--- config.mk ---
export PLATFORM = ihp-sg13g2
export DESIGN_NAME = fibonacci_gen
export DESIGN_NICKNAME = d
export VERILOG_FILES = /design/src/rtl/fibonacci_pkg.sv /design/src/rtl/fib_step.sv /design/src/rtl/fibonacci_gen.sv
export SDC_FILE = /design/constraint.sdc
export NUM_CORES = 1
export LEC_CHECK = 0
export ABC_AREA = 1
export BUFFER_PORTS_ARGS = -buffer_cell sg13g2_buf_2
export CORE_MARGIN = 17
export CORE_UTILIZATION = 58
export CTS_CLUSTER_DIAMETER = 120
export DETAILED_ROUTE_END_ITERATION = 8
export PLACE_DENSITY = 0.8
export SETUP_SLACK_MARGIN = 0.2
export SYNTH_ARGS = -nofsm -noshare
export SYNTH_HDL_FRONTEND = slang
export SYNTH_SLANG_ARGS = --single-unit
--- constraint.sdc ---
create_clock -name clk -period 1.8 [get_ports clk]
set_input_delay 0.09 -clock clk [delete_from_list [all_inputs] [get_ports clk]]
set_output_delay 0.09 -clock clk [all_outputs]
set_load 0.01 [all_outputs]
--- src/rtl/fibonacci_pkg.sv ---
// Shared constants for the Fibonacci sequence generator.
// The reset pair (cur, nxt) = (0, 1) also serves as the wrap target.
package fibonacci_pkg;

  localparam int FIB_WIDTH_DEFAULT = 12;
  localparam int FIB_RST_CUR       = 0;
  localparam int FIB_RST_NXT       = 1;

endpackage : fibonacci_pkg

--- src/rtl/fib_step.sv ---
// Combinational step of the Fibonacci generator.
// Adds the current pair, or restarts at (0, 1) once the following term has overflowed.
module fib_step
  import fibonacci_pkg::*;
#(
  parameter int WIDTH = FIB_WIDTH_DEFAULT
) (
  input  logic [WIDTH-1:0] cur,
  input  logic [WIDTH:0]   nxt,
  output logic [WIDTH-1:0] next_cur,
  output logic [WIDTH:0]   next_nxt,
  output logic             wrap
);

  localparam int NW = WIDTH + 1;

  // The extra MSB of nxt marks a term that no longer fits on the output bus.
  assign wrap = nxt[WIDTH];

  // NOTE: every output of an always_comb gets a default first so no path
  // leaves it unassigned, which would otherwise infer a latch.
  always_comb begin
    next_cur = nxt[WIDTH-1:0];
    next_nxt = {1'b0, cur} + nxt;
    if (wrap) begin
      next_cur = WIDTH'(FIB_RST_CUR);
      next_nxt = NW'(FIB_RST_NXT);
    end
  end

endmodule : fib_step

--- src/rtl/fibonacci_gen.sv ---
// Free-running Fibonacci generator: one term per enabled clock, restarting at 0
// when the next term would not fit in WIDTH bits.
module fibonacci_gen
  import fibonacci_pkg::*;
#(
  parameter int WIDTH = FIB_WIDTH_DEFAULT
) (
  input  logic             clk,
  input  logic             rst,
  input  logic             enb,
  output logic [WIDTH-1:0] fibout
);

  localparam int NW = WIDTH + 1;

  logic [WIDTH-1:0] cur;
  logic [WIDTH-1:0] next_cur;
  logic [WIDTH:0]   nxt;
  logic [WIDTH:0]   next_nxt;
  logic             wrap;

  fib_step #(.WIDTH(WIDTH)) u_step (
    .cur      (cur),
    .nxt      (nxt),
    .next_cur (next_cur),
    .next_nxt (next_nxt),
    .wrap     (wrap)
  );

  // NOTE: state registers use non-blocking assignments so every flop samples
  // the pre-edge values of cur and nxt, regardless of statement order.
  always_ff @(posedge clk or negedge rst) begin
    if (!rst) begin
      cur <= WIDTH'(FIB_RST_CUR);
      nxt <= NW'(FIB_RST_NXT);
    end else if (enb) begin
      cur <= next_cur;
      nxt <= next_nxt;
    end
  end

  assign fibout = cur;

  // An enabled step taken while the following term has overflowed must restart at 0.
  a_wrap_to_zero : assert property (
    @(posedge clk) disable iff (!rst) (enb && wrap) |=> (fibout == '0)
  );

endmodule : fibonacci_gen

Word level (Yosys, flattened, before mapping):

Cells that the tools add are included.

* output and inout bits: 12
* word-level logic and storage cells: 5
* flip-flop bits (word level): 25
* input bits: 3

* muxes and demuxes: 2
* add/sub/neg operators: 1

Operator list (count)
* $add A12 B13 Y13: 1
* $mux W13: 1
* $mux W12: 1

Logic depth before layout (Yosys ltp):

Gate-level depths: netlist (run 1).

* depth after elaboration: 2
* depth in mapped cells: 19
* gate-level depth less buffers: 19

By module:

From an unflattened synthesis (run 1), not the netlist that was laid out.

* cells, all modules: 229
* area, all modules: 3180.6 um^2

Modules (own cells, without submodules)
* fibonacci_gen: times used 1, area an instance 2142.8 um^2, cells each 108, seq. area each 1224.7 um^2
* fib_step: times used 1, area an instance 1037.8 um^2, cells each 121, seq. area each 0.0 um^2

Least setup slack after synthesis (run 1):

No wires, ideal clock.

* kind: register to register
* start: reg cur[0] (netlist: fibout[0])
* end: reg nxt[12]
* required time: 1.684 ns
* stages on the path, launching flop included: 19
* setup time: 0.116 ns
* path slack: 0.409 ns
* clock period less this slack: 1.391 ns
* arrival: 1.274 ns
* buffers on the path: 0
* path through: dfrbpq_1 > nand2_2 > o21ai_1 > nand2_2 > nand2_2 > nand2_2 > nand2_2 > nand2_2 > nand2_2 > nand2_2 > nand2_2 > nand2b_2 > nand2b_2 > nand3b_1 > nand2b_2 > nand3b_1 > nand2b_2 > nand2_2 > nand2_2

* longest elaborated chain between the ends: 2

Ends and longest elaborated chain
* start, declared: line fibonacci_gen.sv:16 `logic [WIDTH-1:0] cur;`
* start signal, assigned: line fibonacci_gen.sv:34 `cur <= WIDTH'(FIB_RST_CUR);`
* start signal, assigned: line fibonacci_gen.sv:37 `cur <= next_cur;`
* $add A12 B13 Y13: line fib_step.sv:24 `next_nxt = {1'b0, cur} + nxt;`
* $mux W13: line fib_step.sv:25 `if (wrap) begin`
* end signal, assigned: line fibonacci_gen.sv:35 `nxt <= NW'(FIB_RST_NXT);`
* end signal, assigned: line fibonacci_gen.sv:38 `nxt <= next_nxt;`
* end, declared: line fibonacci_gen.sv:18 `logic [WIDTH:0] nxt;`

Every way passes these cells.
A chain may end at the register's enable or synchronous reset.

Final worst setup path (run 1):

* start: reg nxt[0]
* end: reg nxt[11]

* longest elaborated chain between the ends: 2

Ends and longest elaborated chain (line)
* $add A12 B13 Y13: fib_step.sv:24
* $mux W13: fib_step.sv:25

Every way passes these cells.

==> results of run 1 <==
routing by layer:
layer   share of wire, %  track usage, %  vias to the layer above
Metal5                 0               0                        -
Metal4               3.8          0.0943                        0
Metal3                42            8.57                       38
Metal2                54            15.6                      577
Metal1                 -               -                      683
worst min path at each step:
stage / startpoint / endpoint / slack, ps
global placement: nxt[9] / fibout[9] / 290
CTS: rst / fibout[10] / 100
floorplan: rst / fibout[0] / 190
detailed placement: nxt[9] / fibout[9] / 300
global route: rst / fibout[10] / 80
finish: rst / fibout[10] / 100
layout make-up:
class | instances | area (um^2)
clock inverter | 3 | 16.3
multi-input combinational | 133 | 1190
fill | 220 | 1360
timing repair buffer | 36 | 287
sequential | 25 | 1230
inverter | 28 | 196
clock buffer | 5 | 45.4
flip-flops by register name (all words and copies together) (netlist names):
name    count
nxt        13
fibout     12
what timing repair did:
item | in CTS | in global routing
resized for setup | 0 | 4
setup buffers | 0 | 14
endpoints found under the setup margin | 0 | 4
hold buffers | 0 | 0
cell usage after synthesis (all sizes together):
cell,number,area [um^2]
nand2,74,602
inv,28,196
dfrbpq,25,1220
o21ai,25,227
nor2,10,79.8
nand3,8,72.6
buf,4,45.4
nand2b,4,58.1
nand3b,4,50.8
xor2,3,43.5
a21oi,2,18.1
nor2b,2,18.1
a21o,1,12.7
critical path, stage by stage, from the launching register on:
cell      delay, ps
dfrbpq_2        210
inv_4            20
nand2_2          70
o21ai_1         170
nand2_2         100
nand2_2          50
nand2_2          60
nand2_2          50
nand2_2          60
nand2_2          60
nand2_2          60
nand2_2          40
nand3_1         100
nand2_2          60
nand3_1         110
nand2_2          70
nand2_2          50
nand2_2          30
nand3_1          90
nand2_1          50
stage by stage:
step                      worst slack [ps]  power, mW  utilization, %  area, um^2  instances
after floorplan                        409       1.98               -        2650        190
after global placement                 339       2.17            64.6        2790        208
after detailed placement               269       2.21            64.6        2790        208
after CTS                              236       2.39            66.0        2850        216
after global routing                  48.8       2.67            68.6        2960        230
final                                  180       2.48            68.6        2960        230
power groups by stage:
| stage | logic, mW | clock network, mW | registers (mW) |
|---|---|---|---|
| global route | 1.18 | 0.205 | 1.28 |
| finish | 1.05 | 0.179 | 1.26 |
| floorplan | 0.711 | 0 | 1.27 |
| detailed placement | 0.941 | 0 | 1.27 |
| global placement | 0.911 | 0 | 1.26 |
| CTS | 0.948 | 0.184 | 1.25 |
cell usage in the layout (no fill, tap or decap), types with 3 or more instances in the layout:
master / synthesis / routed
dfrbpq_1: 25 / 22
nand2_1: 56 / 56
inv_1: 21 / 24
nand3b_1: 4 / 4
xor2_1: 3 / 3
inv_2: 5 / 5
dfrbpq_2: 0 / 3
buf_1: 3 / 22
nand2_2: 18 / 18
buf_2: 0 / 19
nor2_1: 8 / 8
nand2b_2: 4 / 4
nand3_1: 8 / 8
o21ai_1: 25 / 25
cell families after synthesis:
group / after synthesis / share of synthesized area [%]
xor+xnor: 3 / 1.64
simple gates: 102 / 33.3
compound gates: 28 / 9.73
buf+inv: 32 / 9.11
flops: 25 / 46.2
==> impl_metrics.json, run 1 <==
{
  "status": "finished clean",
  "critical_path_class": "flop to flop",
  "vias": 1298,
  "h-tree-depth": 2,
  "grt_usage_pct": 5.81,
  "p_int_mw": 1.62,
  "combPwrFrac_pct": 42.1,
  "cts_tree": "done",
  "syn_area_um2": 2650,
  "crit_path_start_kind": "flop",
  "cts-buffers-inserted": 5,
  "grt_max_degree": 9,
  "antenna_found_initial": 0,
  "critPathRequiredTime_ps": 1890,
  "hold_viol_final": 0,
  "crit_fanout": 4,
  "grt_pass1_vias": 1213,
  "rsz0062_at_grt": "yes",
  "clkTransAtPathRegs_ps": 80,
  "cellPowerDensity_nw_per_um2": 838,
  "fin_nets": 232,
  "arrival_ps": 1710,
  "r2r_setup_slack_ps": 180,
  "die_x_um": 102,
  "wl_metal4_um": 159,
  "cts.sinks": 25,
  "synth_cell_types": 19,
  "vias_per_cell": 5.64,
  "grt_pass1_wl_um": 6900,
  "p_clk_share_pct": 7.2,
  "rows": 17,
  "die_h_um": 102,
  "setup_viol": 0,
  "die_area_um2": 10300,
  "min_period_ps": 1620,
  "layout-drive-gt1-share_pct": 23.5,
  "dp_hpwl_um": 3030,
  "skew_ps": 10.5,
  "r2r_end": "nxt[11]",
  "core_area_um2": 4320,
  "postSynthAreaPerCell_um2": 13.9,
  "switching_share_pct": 34.6,
  "crit_path_end": "nxt[11]",
  "crit_path_end_kind": "flop",
  "startpoint": "nxt[0]",
  "start_util_pct": 61.3,
  "gr-total-overflow": 0,
  "drv_fanout": 0,
  "syn-instance-count": 190,
  "area_growth_pct": 11.8,
  "p_switching_mw": 0.859,
  "maxSlewViolCount": 0,
  "wl_per_cell_um": 18.2,
  "ioPinCount": 15,
  "syn-num-nets": 193,
  "gp_congestion": 0.455,
  "r2r_cells": 19,
  "period_share_pct": 90.0,
  "tns_ps": 0,
  "port_buffers": 14,
  "ctsLongestPathBuffers": 2,
  "cts_root_buf": "buf_2",
  "drt_pass1_iterations": 4,
  "holdWs_ps": 101,
  "ys_seq_area_share_pct": 46.2,
  "metal3_length_um": 1750,
  "p_leak_nw": 102,
  "drc": 0,
  "ys_seq_elements": 25,
  "peakVddDrop_mv": 6.30,
  "min_path_type": "input pin to asynchronous set/reset pin",
  "taps": 0,
  "routed_wl_um": 4180,
  "cap_violations": 0,
  "clk-insertion-delay-late_ps": 200,
  "drt-metal2-wl_um": 2260,
  "slew_headroom_pct": 91.3,
  "power_frac_seq_pct": 50.7,
  "worst_pin_slew_ps": 217,
  "r2r_start": "nxt[0]",
  "ant_nets": 0,
  "synth_warnings": 1,
  "fmax_mhz": 617,
  "num_antenna_cells": 0,
  "dr.first_iter.drc_count": 84
}
(Power assumes the default switching activity.)
==> run 2: changes to the inputs <==
Settings changed: BUFFER_PORTS_ARGS -buffer_cell sg13g2_buf_2 to unset, CELL_PAD_IN_SITES_DETAIL_PLACEMENT set to 1, CELL_PAD_IN_SITES_GLOBAL_PLACEMENT set to 2, CORE_ASPECT_RATIO set to 0.6, CORE_UTILIZATION 58 to 39, DONT_BUFFER_PORTS set to 1, PLACE_DENSITY 0.8 to 0.81.
==> impl_metrics.json, run 2 (synthesis gave the netlist of run 1 again) <==
{
  "fmax_mhz": 628,
  "largest_reg_flops": 13,
  "metal3_length_um": 2450,
  "cts_tree": "done",
  "dp_hpwl_um": 3440,
  "pre_cts_ws_ps": 177,
  "gp_congestion": 0.454,
  "cts.sinks": 25,
  "stdcell_count": 229,
  "status": "finished clean",
  "worst_pin_slew_ps": 258,
  "peakVddDrop_mv": 15.8,
  "arrival_ps": 1670,
  "skew_ps": 6.13,
  "drt_pass1_iterations": 5,
  "critical_path_class": "flop to flop",
  "vias": 1327,
  "max_flop_register": "nxt",
  "layout_commonest_cell": "nand2_1",
  "placed_area_um2": 2630,
  "crit_path_start_kind": "flop",
  "min_period_ps": 1590,
  "antenna_found_initial": 0,
  "clkTransAtPathRegs_ps": 50,
  "crit_family": "simple AND/OR/NAND/NOR gates",
  "hold_viol_final": 0,
  "crit_top_cell": "nand2_2",
  "final_util_pct": 46.6,
  "cts_root_buf": "buf_4",
  "cp.buffers_inverters": 6,
  "fin_nets": 231,
  "cp_slowest_stage_delay_ps": 220,
  "num_antenna_cells": 0,
  "vias_per_cell": 5.79,
  "holdWs_ps": 10.3,
  "min_path_type": "input pin to flop",
  "taps": 0,
  "cap_violations": 0,
  "dr.first_iter.drc_count": 70,
  "die_x_um": 140,
  "drc": 0,
  "rows": 16,
  "crit_fanout": 4,
  "area_growth_pct": 12.8,
  "wl_metal4_um": 119,
  "crit_path_end_kind": "flop",
  "clk-insertion-delay-late_ps": 200,
  "routed_wl_um": 5510,
  "period_share_pct": 88.5,
  "crit_chain": "nand2_2 > o21ai_1 > nand2_2 > nand2_2 > nand2_2 > nand2_2 > nand2_2 > nand2_2 > nand2_2 > nand2_2 > nand2b_2 > buf_1 > buf_1 > buf_1 > buf_1 > buf_1 > buf_1 > nand3_1 > o21ai_1",
  "grt_max_degree": 16,
  "maxSlewViolCount": 0,
  "tns_ps": 0,
  "drv_fanout": 0,
  "die_area_um2": 13700,
  "gr-total-overflow": 0,
  "layout-drive-gt1-share_pct": 17.0,
  "layout_common_cells": "nand2_1, buf_1, o21ai_1",
  "design_area_um2": 2990,
  "cellPowerDensity_nw_per_um2": 856,
  "ioPinCount": 15,
  "h-tree-depth": 2,
  "grt_pass1_vias": 1312,
  "critPathRequiredTime_ps": 1880,
  "grt_pass1_wl_um": 8190,
  "grt_usage_pct": 5.43,
  "cts-buffers-inserted": 5,
  "p_leak_nw": 202,
  "start_util_pct": 41.3,
  "ctsLongestPathBuffers": 2,
  "dp_cells": 189,
  "ant_nets": 0,
  "wl_per_cell_um": 24.1,
  "power.total_mw": 2.56,
  "slew_headroom_pct": 89.7,
  "port_buffers": 0,
  "crit_path_top_delay_cell": "dfrbpq_2",
  "die_h_um": 97.8,
  "drt-metal2-wl_um": 2940,
  "rsz0062_at_grt": "yes",
  "setup_viol": 0,
  "core_area_um2": 6420,
  "setup_slack_ps": 207
}
-- run 2: cell count changes in the layout (fill, tap and decap cells not counted) --
cell           delta
dlygate4sd3_1     +4
buf_1             +9
buf_2            -19
a21oi_1           +1
buf_4             +5
a21oi_2           -1
-- run 2: worst reg2reg max path, delay by kind of cell, from the launching register on --
kind	cells	stage delay [ps]
AND/OR/NAND/NOR	11	640
flip-flops	1	220
AO/OA/AOI/OAI	2	220
buffers and inverters	6	390
-- run 2: power breakdown --
part | switching (mW) | total (mW) | internal [mW]
clock | 0.136 | 0.244 | 0.108
sequential | 0.196 | 1.31 | 1.11
combinational | 0.573 | 1.00 | 0.429
total | 0.905 | 2.56 | 1.65
-- run 2: repair_timing --
| action | 4_1_cts | 5_1_grt |
|---|---|---|
| setup endpoints to repair | 3 | 4 |
| setup buffers | 0 | 22 |
| hold buffers | 3 | 1 |
| endpoints found under the hold margin | 28 | 1 |
| resized for setup | 1 | 2 |
| pin swaps | 1 | 4 |
-- run 2: area by class of cell --
type / instances / area, um^2
Timing Repair Buffer: 35 / 290
Fill cell: 487 / 3430
Multi-Input combinational cell: 133 / 1180
Sequential cell: 25 / 1230
Clock buffer: 5 / 72.6
Inverter: 28 / 196
Clock inverter: 3 / 16.3
-- run 2: routing by layer --
layer,vias up,GRT usage (%),share of wire (%)
Metal1,682,-,-
Metal2,629,13.1,53
Metal3,16,9.14,44
Metal4,0,0,2.2
Metal5,-,0,0
-- run 2: path summary, 6_finish.rpt --
check / end / slack, ps / start / depth (start not counted)
worst min register to register: fibout[0] / 310 / nxt[0] / 1
worst max register to register: nxt[6] / 210 / fibout[0] / 19
worst max-delay path: nxt[6] / 210 / fibout[0] / 19
max in group asynchronous: fibout[1] / 1080 / rst / 2
min in group asynchronous: nxt[10] / 560 / rst / 2
worst min-delay path: nxt[3] / 10 / enb / 3
==> run 3: changes to the inputs <==
==> constraint.sdc (replaced) <==
create_clock -name clk -period 1.8 [get_ports clk]
set_input_delay 0.27 -clock clk [delete_from_list [all_inputs] [get_ports clk]]
set_output_delay 0.27 -clock clk [all_outputs]
set_load 0.01 [all_outputs]
==> impl_metrics.json, run 3 (synthesis gave the netlist of run 1 again) <==
{
  "cap_violations": 0,
  "min_period_ps": 1600,
  "cts.sinks": 25,
  "crit_fanout": 4,
  "crit_chain": "nand2_2 > o21ai_1 > nand2_2 > nand2_2 > nand2_2 > nand2_2 > nand2_2 > nand2_2 > nand2_2 > nand2_2 > nand2b_2 > buf_1 > buf_1 > buf_1 > buf_1 > buf_1 > buf_1 > nand3_1 > o21ai_1",
  "startpoint": "fibout[0]",
  "core_area_um2": 6420,
  "grt_max_degree": 26,
  "die_x_um": 140,
  "slew_headroom_pct": 91.9,
  "crit_path_top_delay_cell": "dfrbpq_2",
  "die_h_um": 97.8,
  "grt_usage_pct": 5.27,
  "holdWs_ps": 143,
  "crit_family": "simple AND/OR/NAND/NOR gates",
  "status": "finished clean",
  "rsz0062_at_grt": "yes",
  "setup_slack_ps": 203,
  "ant_nets": 0,
  "crit_path_start_kind": "flop",
  "r2r_end": "nxt[6]",
  "vias_per_cell": 5.89,
  "layout_common_cells": "nand2_1, o21ai_1, buf_1",
  "clkTransAtPathRegs_ps": 50,
  "crit_path_end_kind": "flop",
  "start_util_pct": 41.3,
  "period_share_pct": 88.7,
  "layout-drive-gt1-share_pct": 17.8,
  "area_growth_pct": 8.70,
  "cp.depth": 19,
  "p_leak_nw": 208,
  "taps": 0,
  "routed_wl_um": 5020,
  "wl_per_cell_um": 22.9,
  "gp_congestion": 0.454,
  "pre_cts_ws_ps": 177,
  "r2r_start": "fibout[0]",
  "setup_viol": 0,
  "maxSlewViolCount": 0,
  "power.total_mw": 2.52,
  "arrival_ps": 1680,
  "drv_fanout": 0,
  "ctsLongestPathBuffers": 2,
  "gr-total-overflow": 0,
  "drt_pass1_iterations": 5,
  "nFillCells": 485,
  "min_path_type": "input pin to flop",
  "port_buffers": 0,
  "critPathRequiredTime_ps": 1880,
  "ioPinCount": 15,
  "r2r_cells": 19,
  "grt_pass1_vias": 1308,
  "r2r_setup_slack_ps": 200,
  "hold_viol_final": 0,
  "cellPowerDensity_nw_per_um2": 877,
  "fmax_mhz": 626,
  "largest_reg_flops": 13,
  "skew_ps": 4.85,
  "cp.buffers_inverters": 6,
  "antenna_found_initial": 0,
  "cts-buffers-inserted": 5,
  "crit_path_end": "nxt[6]",
  "multi_input_area_um2": 1180,
  "critical_path_class": "flop to flop",
  "max_flop_register": "nxt",
  "peakVddDrop_mv": 16.3,
  "layout_commonest_cell": "nand2_1",
  "die_area_um2": 13700,
  "num_antenna_cells": 0,
  "dr.first_iter.drc_count": 74,
  "fin_nets": 221,
  "h-tree-depth": 2,
  "cp_slowest_stage_delay_ps": 220,
  "worst_pin_slew_ps": 203,
  "rows": 16,
  "grt_pass1_wl_um": 8000,
  "seq_area_um2": 1230,
  "tns_ps": 0,
  "drc": 0,
  "vias": 1291,
  "cts_tree": "done",
  "clk-insertion-delay-late_ps": 200,
  "hold_buffers": 0,
  "crit_top_cell": "nand2_2",
  "final_util_pct": 44.9,
  "dp_hpwl_um": 3440,
  "cts_root_buf": "buf_4"
}
## run 3: cell types whose count changed in the layout (fill, tap and decap cells not counted)
| cell | before | now |
|---|---|---|
| dlygate4sd3_1 | 4 | 0 |
| buf_1 | 31 | 25 |
## run 3: how the worst min path moves through the flow
stage / startpoint / end / slack (ps) / depth (start not counted)
after detailed placement: nxt[7] / fibout[7] / 300 / 2
after global routing: enb / fibout[2] / 140 / 1
after floorplan: nxt[7] / fibout[7] / 280 / 2
after global placement: nxt[7] / fibout[7] / 290 / 2
after CTS: enb / fibout[7] / 150 / 1
final: enb / fibout[5] / 140 / 1
## run 3: power by group
group | switching (mW) | total, mW | internal, mW
combinational | 0.551 | 0.973 | 0.422
clock | 0.135 | 0.243 | 0.108
sequential | 0.193 | 1.31 | 1.12
total | 0.879 | 2.52 | 1.65
## run 3: final cells by class
type | count | share of cell area [%]
clock buffers | 5 | 2.52
inverters | 28 | 6.81
flip-flops and latches | 25 | 42.7
repair buffers | 25 | 6.30
clock inverters | 3 | 0.567
multi-input cells | 133 | 41.1
## run 3: what timing repair did
item | 4_1_cts | 5_1_grt
hold endpoints to repair | 0 | 0
pin swaps | 1 | 4
endpoints found under the setup margin | 3 | 4
resized for setup | 1 | 2
setup buffers | 0 | 22
gates cloned | 0 | 0
## run 3: through the flow
step	std cells	cell area (um^2)
after global routing	219	2880
after global placement	189	2630
final	219	2880
after floorplan	190	2650
after CTS	197	2720
after detailed placement	189	2630
## run 3: layer usage
layer	wire (um)	share of wire, %	up-vias	GRT usage (%)
Metal2	2650	53	614	12.9
Metal3	2260	45	15	8.73
Metal4	111	2.2	0	0
Metal5	0	0	-	0
Metal1	-	-	662	-
